<file path="config.mk">
export PLATFORM = asap7
export DESIGN_NAME = scan_hex
export DESIGN_NICKNAME = d
export VERILOG_FILES = /design/src/rtl/scan_hex_pkg.sv /design/src/rtl/scan_hex_c2h.sv /design/src/rtl/scan_hex.sv
export SDC_FILE = /design/constraint.sdc
export NUM_CORES = 1
export LEC_CHECK = 0
export ABC_AREA = 1
export BUFFER_PORTS_ARGS = -buffer_cell BUFx4_ASAP7_75t_R
export CAP_MARGIN = 5
export CORE_MARGIN = 1.2
export CORE_UTILIZATION = 30
export CORNER = WC
export DETAILED_ROUTE_END_ITERATION = 10
export PLACE_DENSITY = 0.49
export SLEW_MARGIN = 0
export SYNTH_ARGS = -nofsm -noshare
export SYNTH_HDL_FRONTEND = slang
export SYNTH_SLANG_ARGS = --single-unit
export TNS_END_PERCENT = 10
</file>
<file path="constraint.sdc">
# times in ps, capacitances in fF
create_clock -name clk -period 605 [get_ports clk]
set_clock_uncertainty 5 [all_clocks]
set_input_delay 121 -clock clk [delete_from_list [all_inputs] [get_ports clk]]
set_output_delay 121 -clock clk [all_outputs]
set_load 1 [all_outputs]
</file>
<file path="src/rtl/scan_hex_pkg.sv">
// -----------------------------------------------------------------------------
// scan_hex_pkg
// Shared definitions for the scan_hex receive-side hex parser.
//   - state_t       : FSM state encoding (IDLE, RECV, PROC, DONE)
//   - char_class_t  : classification of a received character in word mode
//   - ASC_*         : ASCII constants for separators, terminators and editing keys
//   - MODE_*        : encoding of type_rx (raw byte vs. hex word)
//   - classify()    : maps a character plus its hex-digit flag to a char_class_t
// -----------------------------------------------------------------------------
package scan_hex_pkg;

  typedef enum logic [1:0] {
    ST_IDLE = 2'd0,
    ST_RECV = 2'd1,
    ST_PROC = 2'd2,
    ST_DONE = 2'd3
  } state_t;

  typedef enum logic [2:0] {
    CC_HEX  = 3'd0,
    CC_SEP  = 3'd1,
    CC_TERM = 3'd2,
    CC_BS   = 3'd3,
    CC_ILL  = 3'd4
  } char_class_t;

  localparam logic [7:0] ASC_CR         = 8'h0D;
  localparam logic [7:0] ASC_SP         = 8'h20;
  localparam logic [7:0] ASC_DASH       = 8'h2D;
  localparam logic [7:0] ASC_UNDERSCORE = 8'h5F;
  localparam logic [7:0] ASC_BS         = 8'h08;
  localparam logic [7:0] ASC_DEL        = 8'h7F;

  localparam logic MODE_BYTE = 1'b0;
  localparam logic MODE_WORD = 1'b1;

  // Hex digits win over everything else; BS/DEL are always reported as
  // CC_BS and the FSM decides whether editing is supported in this build.
  function automatic char_class_t classify(input logic [7:0] c, input logic is_hex);
    char_class_t cc;
    if (is_hex) begin
      cc = CC_HEX;
    end else if ((c == ASC_DASH) || (c == ASC_UNDERSCORE)) begin
      cc = CC_SEP;
    end else if ((c == ASC_CR) || (c == ASC_SP)) begin
      cc = CC_TERM;
    end else if ((c == ASC_BS) || (c == ASC_DEL)) begin
      cc = CC_BS;
    end else begin
      cc = CC_ILL;
    end
    return cc;
  endfunction

endpackage

</file>
<file path="src/rtl/scan_hex_c2h.sv">
// -----------------------------------------------------------------------------
// scan_hex_c2h
// Combinational ASCII-to-nibble converter, the inverse of the print path's H2C.
// Accepts '0'-'9', 'A'-'F' and 'a'-'f'.
// Ports:
//   i_asc    [7:0]  ASCII character
//   o_hex    [3:0]  nibble value (0 when not a hex digit)
//   o_is_hex        1 when i_asc is a hex digit
// -----------------------------------------------------------------------------
module scan_hex_c2h
  import scan_hex_pkg::*;
(
  input  logic [7:0] i_asc,
  output logic [3:0] o_hex,
  output logic       o_is_hex
);

  // Decode digit ranges; letters map via low nibble + 9 ('A'/'a' low nibble is 1).
  always_comb begin
    o_hex    = 4'h0;
    o_is_hex = 1'b0;
    if ((i_asc >= 8'h30) && (i_asc <= 8'h39)) begin
      o_hex    = i_asc[3:0];
      o_is_hex = 1'b1;
    end else if ((i_asc >= 8'h41) && (i_asc <= 8'h46)) begin
      o_hex    = i_asc[3:0] + 4'h9;
      o_is_hex = 1'b1;
    end else if ((i_asc >= 8'h61) && (i_asc <= 8'h66)) begin
      o_hex    = i_asc[3:0] + 4'h9;
      o_is_hex = 1'b1;
    end else begin
      o_hex    = 4'h0;
      o_is_hex = 1'b0;
    end
  end

endmodule

</file>
<file path="src/rtl/scan_hex.sv">
// -----------------------------------------------------------------------------
// scan_hex
// Receive-side hex scanner for the debug unit. Pulls ASCII characters from the
// UART receiver (valid/ready) and returns either one raw byte or a hex word to
// the command controller over a 4-phase req/ack handshake.
//
// Build option: define SCAN_BACKSPACE_EN to let BS (0x08) / DEL (0x7F) delete
// the most recent digit in word mode; without it they are illegal characters.
//
// Parameters:
//   MAX_DIGITS  hex digits retained for a word (older digits shift out the top)
//   DW          result width, must be 4*MAX_DIGITS
// Ports:
//   clk      system clock
//   rstn     asynchronous active-low reset
//   d_rx     ASCII character from the UART receiver
//   vld_rx   d_rx valid
//   rdy_rx   ready; a character transfers when vld_rx && rdy_rx
//   req_rx   controller request to scan one item
//   type_rx  0 = raw byte, 1 = hex word (sampled when the request starts)
//   ack_rx   result valid, held until req_rx falls
//   din_rx   parsed result, held until the next result
//   err_rx   an illegal character was seen in the word just returned
// -----------------------------------------------------------------------------
module scan_hex
  import scan_hex_pkg::*;
#(
  parameter int MAX_DIGITS = 8,
  parameter int DW         = 32
) (
  input  logic          clk,
  input  logic          rstn,
  input  logic [7:0]    d_rx,
  input  logic          vld_rx,
  output logic          rdy_rx,
  input  logic          req_rx,
  input  logic          type_rx,
  output logic          ack_rx,
  output logic [DW-1:0] din_rx,
  output logic          err_rx
);

  localparam int              CW      = $clog2(MAX_DIGITS + 1);
  localparam logic [CW-1:0]   CNT_MAX = CW'(MAX_DIGITS);
  localparam logic [CW-1:0]   CNT_ONE = CW'(1);

  state_t          r_state;
  logic            r_type;
  logic [7:0]      r_char;
  logic [DW-1:0]   r_sr;
  logic [CW-1:0]   r_cnt;
  logic            r_err;
  logic            r_rdy;
  logic            r_ack;
  logic [DW-1:0]   r_din;
  logic            r_err_out;

  logic [3:0]      w_nib;
  logic            w_is_hex;
  char_class_t     w_class;

  scan_hex_c2h u_c2h (
    .i_asc    (r_char),
    .o_hex    (w_nib),
    .o_is_hex (w_is_hex)
  );

  assign w_class = classify(r_char, w_is_hex);

  // Main control FSM: request handshake, character intake and word assembly.
  always_ff @(posedge clk or negedge rstn) begin
    if (!rstn) begin
      r_state   <= ST_IDLE;
      r_type    <= MODE_BYTE;
      r_char    <= 8'h00;
      r_sr      <= {DW{1'b0}};
      r_cnt     <= {CW{1'b0}};
      r_err     <= 1'b0;
      r_rdy     <= 1'b0;
      r_ack     <= 1'b0;
      r_din     <= {DW{1'b0}};
      r_err_out <= 1'b0;
    end else begin
      case (r_state)
        ST_IDLE: begin
          if (req_rx && !r_ack) begin
            r_type  <= type_rx;
            r_sr    <= {DW{1'b0}};
            r_cnt   <= {CW{1'b0}};
            r_err   <= 1'b0;
            r_rdy   <= 1'b1;
            r_state <= ST_RECV;
          end else begin
            r_rdy   <= 1'b0;
            r_state <= ST_IDLE;
          end
        end

        // Abort has priority over a concurrent character: rdy_rx was
        // already high, but the character is simply not captured.
        ST_RECV: begin
          if (!req_rx) begin
            r_rdy   <= 1'b0;
            r_state <= ST_IDLE;
          end else if (vld_rx && r_rdy) begin
            r_char  <= d_rx;
            r_rdy   <= 1'b0;
            r_state <= ST_PROC;
          end else begin
            r_state <= ST_RECV;
          end
        end

        ST_PROC: begin
          if (!req_rx) begin
            r_rdy   <= 1'b0;
            r_state <= ST_IDLE;
          end else if (r_type == MODE_BYTE) begin
            r_din   <= {{(DW-8){1'b0}}, r_char};
            r_state <= ST_DONE;
          end else begin
            case (w_class)
              CC_HEX: begin
                r_sr    <= {r_sr[DW-5:0], w_nib};
                if (r_cnt != CNT_MAX) begin
                  r_cnt <= r_cnt + CNT_ONE;
                end else begin
                  r_cnt <= r_cnt;
                end
                r_rdy   <= 1'b1;
                r_state <= ST_RECV;
              end
              CC_SEP: begin
                r_rdy   <= 1'b1;
                r_state <= ST_RECV;
              end
              // A terminator before any digit is leading whitespace.
              CC_TERM: begin
                if (r_cnt == {CW{1'b0}}) begin
                  r_rdy   <= 1'b1;
                  r_state <= ST_RECV;
                end else begin
                  r_din   <= r_sr;
                  r_state <= ST_DONE;
                end
              end
              CC_BS: begin
`ifdef SCAN_BACKSPACE_EN
                if (r_cnt != {CW{1'b0}}) begin
                  r_sr  <= {4'h0, r_sr[DW-1:4]};
                  r_cnt <= r_cnt - CNT_ONE;
                end else begin
                  r_cnt <= r_cnt;
                end
`else
                r_err <= 1'b1;
`endif
                r_rdy   <= 1'b1;
                r_state <= ST_RECV;
              end
              default: begin
                r_err   <= 1'b1;
                r_rdy   <= 1'b1;
                r_state <= ST_RECV;
              end
            endcase
          end
        end

        ST_DONE: begin
          if (!req_rx) begin
            r_ack   <= 1'b0;
            r_state <= ST_IDLE;
          end else begin
            r_ack     <= 1'b1;
            r_err_out <= r_err;
            r_state   <= ST_DONE;
          end
        end

        default: begin
          r_rdy   <= 1'b0;
          r_ack   <= 1'b0;
          r_state <= ST_IDLE;
        end
      endcase
    end
  end

  assign rdy_rx = r_rdy;
  assign ack_rx = r_ack;
  assign din_rx = r_din;
  assign err_rx = r_err_out;

endmodule

</file>
==> metrics, run 1 <==
Worst Path Arrival roughly 570 ps; Yosys reg bits 83; CTS buffer count 9; Worst slew margin 0.2978; Avg Inst Size Synth 0.1400 µm²; I/O Buffers 47; Rows 53; outcome complete, no violations; clock period minus worst slack a little over 500 ps; gpl congestion about 0.52; drt drc 0; cts repair resizes 0; fraction of layout cells with a size suffix above 1 0.1886; RSZ-0062 raised after global routing false; Tot Pwr around 0.35 mW; Final Hold Fails 0; vias 3938; Async SR Flop Fraction 1.000; pin count of the biggest net entering global routing between 50 and 60; Overflow after GRT 0; Main synth FF type DFFASRHQNx1; cts hold-fix bufs 0; multi-input logic area 25.05 µm²; initial core utilization 0.3041; H-tree depth 3; first-pass GRT wire length 1818 µm; CP max FO 33; Final nets between 500 and 600; pwr dens 4751 mW/mm²; DR WL/cell 1.618 µm; Root Buffer BUFx4; Top Ports 48; Leakage Power ~730 nW; list of most frequent post-synthesis cells INVx1, DFFASRHQNx1, NOR2x1; Yosys top cell area share 0.5015; worst slew pin tran around 220 ps; worst setup path category register to register; Initial DRC Count a little over 90; class of the worst hold path primary input to async pin; worst vdd ir about 1.1 mV; sequential area share after synthesis 0.5015; DIE AREA roughly 280 µm²; Cell variety after synth 28; Max-Cap Viols 0; Worst Path Required 666 ps; P&R area growth vs syn 18.82%; GR Util All Layers 0.04962; filler instances 1037; final antenna-violating net count 0; CP endpoint kind register; antenna cells 0; Syn Std Cell Area 62.74 µm²; CTS tree built; Worst setup SP type register; dpl cells 668; final setup fails 0; Non-Filler Instances around 700; Max clock buf depth 2; Vias per Instance between 5 and 6; # clock sinks 83; Chip Width 16.86 µm; Tcrit/Tclk final 0.8372; hpwl dp 777 µm; Synth area leader DFFASRHQNx1; synth warn 1; Achievable Freq 1.974 GHz; worst skew pair latency 95 ps; top post-synthesis cells by area DFFASRHQNx1, NOR2x1, NAND2x1, AO21x1, INVx1; drt pass-1 iters 3; Seq. cell area about 31 µm²; Slew Limit Fails 0; top-count cell post-synth INVx1; Post-Synthesis Cells around 450; postcts setup bufs 0; number of global-route vias before repair about 3700; Die Height 16.86 µm; drt total wl about 1100 µm; core area around 210 µm²; Worst-path clk slew approximately 39 ps; Setup Total Neg Slack 0 ps
## where the power goes
group / internal, mW / switching (mW) / total, mW
logic: 0.0598 / 0.0754 / 0.136
clock network: 0.0400 / 0.0457 / 0.0857
registers: 0.111 / 0.0219 / 0.133
## through the flow
stage	setup slack [ps]	util	hold WS (ps)	cell area, µm²
after floorplan	146.5	-	79.90	66.32
after global placement	109.6	0.3522	83.70	72.67
after detailed placement	105.6	0.3522	84.64	72.67
after CTS	99.15	0.3613	52.11	74.55
after global routing	75.84	0.3613	42.34	74.55
final	98.48	0.3613	44.77	74.55
## state kept, by name (all words and copies together), names as in the netlist
| signal | cells |
|---|---|
| r_state | 2 |
| r_char | 8 |
| r_sr | 32 |
| rdy_rx | 1 |
| r_cnt | 4 |
| err_rx | 1 |
| r_type | 1 |
| ack_rx | 1 |
| r_err | 1 |
| din_rx | 32 |
## critical path, cell delays in order, from the launching register on
cell	delay, ps
DFFASRHQNx1	131
NAND2x2	45
NOR2x2	32
NAND3x1	48
NAND2x2	27
OAI21x1	32
BUFx3	91
AO21x2	58
## cells by family (layout without fill, tap and decap cells)
logic type,count (synthesis),in the layout,share of synthesized area
XOR/XNOR,2,2,0.005113
AND/OR/NAND/NOR,142,142,0.2124
AO/OA/AOI/OAI,108,108,0.1817
flip-flops,83,83,0.5015
buffers and inverters,112,160,0.09854
other,1,83,0.0006972
## routing by layer
layer / routed length [µm] / global-route usage / up-vias
M4: 73 / 0.01878 / 26
M5: 21 / 0.01333 / 0
M3: 524 / 0.09576 / 138
M6: 0 / 0 / 0
M7: 0 / 0 / -
M1: - / - / 1558
M2: 488 / 0.1148 / 2216
## cells in the final DEF (no fill, tap or decap), drive strengths merged
master / Yosys / layout
AOI21: 3 / 3
AO21: 54 / 54
NOR2: 60 / 60
AND3: 2 / 2
XOR2: 2 / 2
INV: 89 / 93
OA21: 10 / 10
TIEHI: 1 / 83
AND2: 6 / 6
OR3: 8 / 8
NAND3: 4 / 4
DFFASRHQN: 83 / 83
OR4: 1 / 1
AND5: 1 / 1
AO22: 26 / 26
OAI21: 15 / 15
AND4: 1 / 1
BUF: 23 / 67
NAND2: 57 / 57
NOR3: 2 / 2
## final cells by class
cell class | instances | area share
tie cells | 83 | 0.04870
well taps | 106 | 0.04146
multi-input cells | 252 | 0.3360
clock buffers | 12 | 0.02054
clock inverters | 4 | 0.004694
repair buffers | 55 | 0.07354
inverters | 89 | 0.05300
flip-flops and latches | 83 | 0.4221
## final timing paths
kind | start | endpoint | slack, ps | depth (start not counted)
worst max-delay path | r_char[7] | r_sr[17] | 98 | 7
worst min-delay path | rstn | din_rx[13] | 45 | 1
worst min register to register | r_sr[1] | r_sr[1] | 83 | 1
min in group clk | d_rx[2] | r_char[2] | 56 | 2
max in group asynchronous | rstn | r_sr[25] | 383 | 2
worst max register to register | r_char[7] | r_sr[17] | 98 | 7
(Power assumes the default switching activity.)
==> inputs of run 2 (changes only) <==
==> constraint.sdc (replaced) <==
# times in ps, capacitances in fF
create_clock -name clk -period 490 [get_ports clk]
set_clock_uncertainty 5 [all_clocks]
set_input_delay 98 -clock clk [delete_from_list [all_inputs] [get_ports clk]]
set_output_delay 98 -clock clk [all_outputs]
set_load 1 [all_outputs]
==> run 2 against run 1 <==
Effect of this change: clock-buffer cell count fell by 1; global-route usage about the same; worst hold slack lost 21 ps; power rose by 25%.
==> metrics, run 2 (synthesis results as in run 1) <==
drt total wl 1072 µm; antenna cells 0; worst vdd ir ~1.6 mV; Max-Cap Viols 0; P&R area growth vs syn 20.47%; vias 3881; core area 206.3 µm²; worst setup path category register to register; DIE AREA about 280 µm²; CTS buffer count 9; # clock sinks 83; outcome complete, no violations; CTS tree built; final antenna-violating net count 0; gpl congestion ~0.52; fraction of layout cells with a size suffix above 1 0.2010; hpwl dp 794.1 µm; Setup Total Neg Slack 0 ps; DR WL/cell approximately 1.5 µm; class of the worst hold path primary input to async pin; H-tree depth 3; number of global-route vias before repair 3841; Crit path largest cell delay ~120 ps; final design utilization 0.3663; Root Buffer BUFx4; GR Util All Layers 0.04913; I/O Buffers 47; Final Hold Fails 0; CP max FO 12; worst skew pair latency 98 ps; Achievable Freq between 2 and 2.5 GHz; clock period minus worst slack 471.5 ps; Worst Path Arrival 536 ps; RSZ-0062 raised after global routing false; most frequent CP cell NAND2x2; Leakage Power about 750 nW; commonest cells after routing, fill and taps aside INVx1, DFFASRHQNx1, TIEHIx1, NOR2x1, BUFx4; CP cell instances NAND2x2 > NOR2x2 > NAND3x1 > NAND2x2 > OAI21x1 > BUFx2 > AO21x2; Overflow after GRT 0; drt pass-1 iters 2; pin count of the biggest net entering global routing slightly above 50; Worst setup SP type register; Max clock buf depth 2; delay-heaviest family, CP simple AND/OR/NAND/NOR gates; worst slew pin tran ~190 ps; pwr dens about 6000 mW/mm²; final setup fails 0; slowest cell on the critical path DFFASRHQNx1; Initial DRC Count 69; Slew Limit Fails 0; Vias per Instance 5.600; Die Height 16.86 µm; Buffers & Inverters on Critical Path 1; initial core utilization 0.3041; Final nets 595; Worst-path clk slew a little over 40 ps; drt drc 0; Worst slew margin 0.4100; commonest non-fill, non-tap cell in the layout INVx1; Tcrit/Tclk final 0.9622; first-pass GRT wire length around 1800 µm; Top Ports 48; Worst Path Required about 550 ps; CP endpoint kind register; Chip Width 16.86 µm; Rows 53
run 2: changes by cell type in the layout (fill, tap and decap cells not counted), moves of 2 or more:
cell / delta
BUFx6f: +4
INVx5: -2
INVx6: +2
BUFx10: -2
BUFx3: -2
BUFx2: +8
run 2: power by group:
| part | internal, mW | switching (mW) |
|---|---|---|
| Sequential | 0.137 | 0.0261 |
| Clock | 0.0436 | 0.0591 |
| Combinational | 0.0804 | 0.0953 |
| Total | 0.261 | 0.181 |
run 2: worst paths after layout:
check / from / endpoint / slack (ps) / cells after the start
setup / recovery: r_char[7] / r_sr[9] / 19 / 7
hold / removal: rstn / din_rx[12] / 23 / 1
setup reg to reg: r_char[7] / r_sr[9] / 19 / 7
hold reg to reg: r_sr[1] / r_sr[1] / 83 / 1
max in group asynchronous: rstn / r_sr[29] / 324 / 2
min in group clk: d_rx[6] / r_char[6] / 33 / 2
run 2: final cells by class:
type                            count  area [µm²]
Tap cell                          106       3.091
Sequential cell                    83       31.46
Multi-Input combinational cell    252       25.05
Clock buffer                       11       1.298
Timing Repair Buffer               64       6.357
Fill cell                        1022       130.7
Tie cell                           83       3.630
Clock inverter                      5      0.7436
Inverter                           89       3.951
run 2: worst register-to-register path, delay by kind of cell (launching register included):
family | cells | stage delay [ps]
compound gates | 2 | 93
buf+inv | 1 | 73
simple gates | 4 | 150
flops | 1 | 123
run 2: routing by layer:
| layer | GRT usage | wire length [µm] | up-vias |
|---|---|---|---|
| M5 | 0.009318 | 15 | 0 |
| M6 | 0 | 0 | 0 |
| M2 | 0.1090 | 450 | 2147 |
| M3 | 0.09725 | 520 | 133 |
| M7 | 0 | 0 | - |
| M1 | - | - | 1576 |
| M4 | 0.02430 | 85 | 25 |
run 2: per-stage QoR:
| stage | instances | total power [mW] | hold WS (ps) | instance area [µm²] | setup slack, ps |
|---|---|---|---|---|---|
| 2_1_floorplan | 530 | 0.3136 | 64.75 | 66.32 | 31.51 |
| 3_3_place_gp | 673 | 0.3402 | 83.53 | 73.22 | 23.93 |
| 3_5_place_dp | 673 | 0.3409 | 84.12 | 73.22 | 14.00 |
| 4_1_cts | 689 | 0.4430 | 27.39 | 75.26 | 9.649 |
| 5_1_grt | 693 | 0.4628 | 22.27 | 75.58 | 2.498 |
| 6_report | 693 | 0.4418 | 23.33 | 75.58 | 18.51 |
run 2: what timing repair did:
action / CTS / global route
hold buffers: 0 / 0
setup endpoints to repair: 0 / 21
gates resized for setup: 0 / 1
setup buffers: 0 / 4
==> inputs of run 3 (changes only) <==
--- a/config.mk
+++ b/config.mk
@@ -5,7 +5,7 @@
 export SDC_FILE = /design/constraint.sdc
 export NUM_CORES = 1
 export LEC_CHECK = 0
-export ABC_AREA = 1
+export ABC_AREA = 0
 export BUFFER_PORTS_ARGS = -buffer_cell BUFx4_ASAP7_75t_R
 export CAP_MARGIN = 5
 export CORE_MARGIN = 1.2
==> constraint.sdc (replaced) <==
# times in ps, capacitances in fF
create_clock -name clk -period 490 [get_ports clk]
set_clock_uncertainty 5 [all_clocks]
set_input_delay 98 -clock clk [delete_from_list [all_inputs] [get_ports clk]]
set_output_delay 98 -clock clk [all_outputs]
set_load 10 [all_outputs]
==> run 3 against run 2 <==
Effect of this change: clock power fell by 4%; flip-flop and latch count did not move; sequential share of layout area rose by 1.8 points; fmax rose by 0.56%; highest routed layer unchanged.
==> metrics, run 3 <==
outcome complete, no violations; Worst Path Required roughly 550 ps; drt drc 0; first-pass GRT wire length approximately 1900 µm; vias slightly below 4000; Setup crit end r_sr[27]; pwr dens 3219 mW/mm²; Yosys reg bits 83; worst setup path category register to register; Max-Cap Viols 0; worst vdd ir ~1.4 mV; Post-Synthesis Cells between 300 and 400; Slew Limit Fails 0; class of the worst hold path primary input to async pin; Worst R2R Path Depth 7; GR Util All Layers 0.05196; Chip Width roughly 17 µm; pin count of the biggest net entering global routing 45; # clock sinks 83; Achievable Freq ~2.1 GHz; sw frac 0.2722; drt total wl 1149 µm; Worst slew margin 0.5272; core area ~200 µm²; Vias per Instance between 6 and 7; Tcrit/Tclk final 0.9569; final setup fails 0; Initial DRC Count between 70 and 80; Async SR Flop Fraction 1.000; DR WL/cell about 1.8 µm; Rows 52; Top Ports 48; top-count cell post-synth DFFASRHQNx1; clock share of power 0.426; Avg Inst Size Synth about 0.16 µm²; commonest cells after routing, fill and taps aside DFFASRHQNx1, TIEHIx1, BUFx4, INVx1, OR3x1; Main synth FF type DFFASRHQNx1; NetSw between 0.06 and 0.07 mW; Worst Path Arrival 527 ps; number of global-route vias before repair about 3700; Setup Total Neg Slack 0 ps; synth warn 1; crit path from r_char[2]; fraction of layout cells with a size suffix above 1 0.2413; RSZ-0062 raised after global routing false; CP endpoint kind register; worst slew pin tran roughly 150 ps; worst r2r dst r_sr[27]; CTS buffer count 9; Worst-path clk slew 41 ps; CTS tree built; Power Internal around 0.17 mW; Worst setup SP type register; I/O Buffers 47; Overflow after GRT 0; Tot Pwr roughly 0.23 mW; DIE AREA between 200 and 300 µm²; Cell variety after synth 35; final design utilization 0.3630; launching point of the worst reg2reg path r_char[2]; Final Hold Fails 0; Seq pwr share 0.532; Max clock buf depth 2; Root Buffer BUFx4; antenna cells 0; clock period minus worst slack approximately 470 ps; Syn Std Cell Area ~60 µm²; H-tree depth 3; list of most frequent post-synthesis cells DFFASRHQNx1, INVx1, OR3x1; Leakage Power about 810 nW; Synth area leader DFFASRHQNx1; drt pass-1 iters 4; R2R Setup Slk ~21 ps; CP max FO 19; gpl congestion about 0.54; Yosys top cell area share 0.5169; Die Height around 17 µm; sequential area share after synthesis 0.5169; hpwl dp 830.6 µm; top post-synthesis cells by area DFFASRHQNx1, OAI21x1, OAI22x1, OR3x1, INVx1; combinational share of power 0.043; P&R area growth vs syn 18.92%; Final nets approximately 530; initial core utilization 0.3053; final antenna-violating net count 0; worst skew pair latency approximately 95 ps
==> run 3: worst min path at each step <==
stage               startpoint          to  slack, ps  cells past startpoint
global placement      r_sr[27]    r_sr[27]         79                      1
CTS                       rstn  din_rx[15]         18                      1
floorplan                 rstn      ack_rx         65                      0
detailed placement    r_sr[27]    r_sr[27]         79                      1
global route              rstn  din_rx[15]         16                      1
finish                    rstn  din_rx[15]         18                      1
==> run 3: repair_timing <==
item / in CTS / in global routing
setup endpoints to repair: 0 / 6
hold buffers: 0 / 0
setup buffers: 0 / 2
resized for setup: 0 / 0
hold endpoints to repair: 0 / 0
==> run 3: area by class of cell <==
type                       instances  area [µm²]
sequential                        83       31.46
timing repair buffer              70       6.867
tap                              104       3.033
fill                             995       127.0
multi-input combinational        214       23.15
tie                               83       3.630
clock inverter                     4      0.5832
inverter                          53       2.333
clock buffer                      11       1.327
==> run 3: power groups by stage <==
stage / clock network, mW / logic, mW / registers, mW
floorplan: 0 / 0.00454 / 0.128
global placement: 0 / 0.00987 / 0.128
detailed placement: 0 / 0.00992 / 0.128
CTS: 0.102 / 0.00991 / 0.124
global route: 0.106 / 0.0108 / 0.124
finish: 0.0992 / 0.00994 / 0.124
==> run 3: metal layers <==
metal,part of all wire,wire [µm],up-vias,GRT usage
M7,0,0,-,0
M6,0,0,0,0
M5,0.017,19,0,0.01304
M4,0.059,68,26,0.02179
M3,0.50,579,143,0.1021
M2,0.42,482,2320,0.1174
M1,-,-,1483,-
==> run 3: kinds of logic after synthesis <==
group	share of synthesized area
compound gates	0.2302
simple gates	0.1449
buf+inv	0.1020
flops	0.5169
xor+xnor	0.005269
other cells	0.0007186
==> run 3: metrics by stage <==
stage	instances	setup WS [ps]	instance area (µm²)	hold WS (ps)
after floorplan	470	24.12	64.46	64.75
after global placement	605	28.03	70.32	78.60
after detailed placement	605	21.39	70.32	79.28
after CTS	620	14.43	72.23	17.74
after global routing	622	4.299	72.39	16.40
final	622	21.12	72.39	17.94
==> run 3: critical path, stage by stage (launching register included) <==
cell and delay, ps:
DFFASRHQNx1 115, BUFx2 57, AOI21x1 25, OR3x1 75, AO31x2 40, BUFx5 48
OR3x1 55, OAI21x1 14
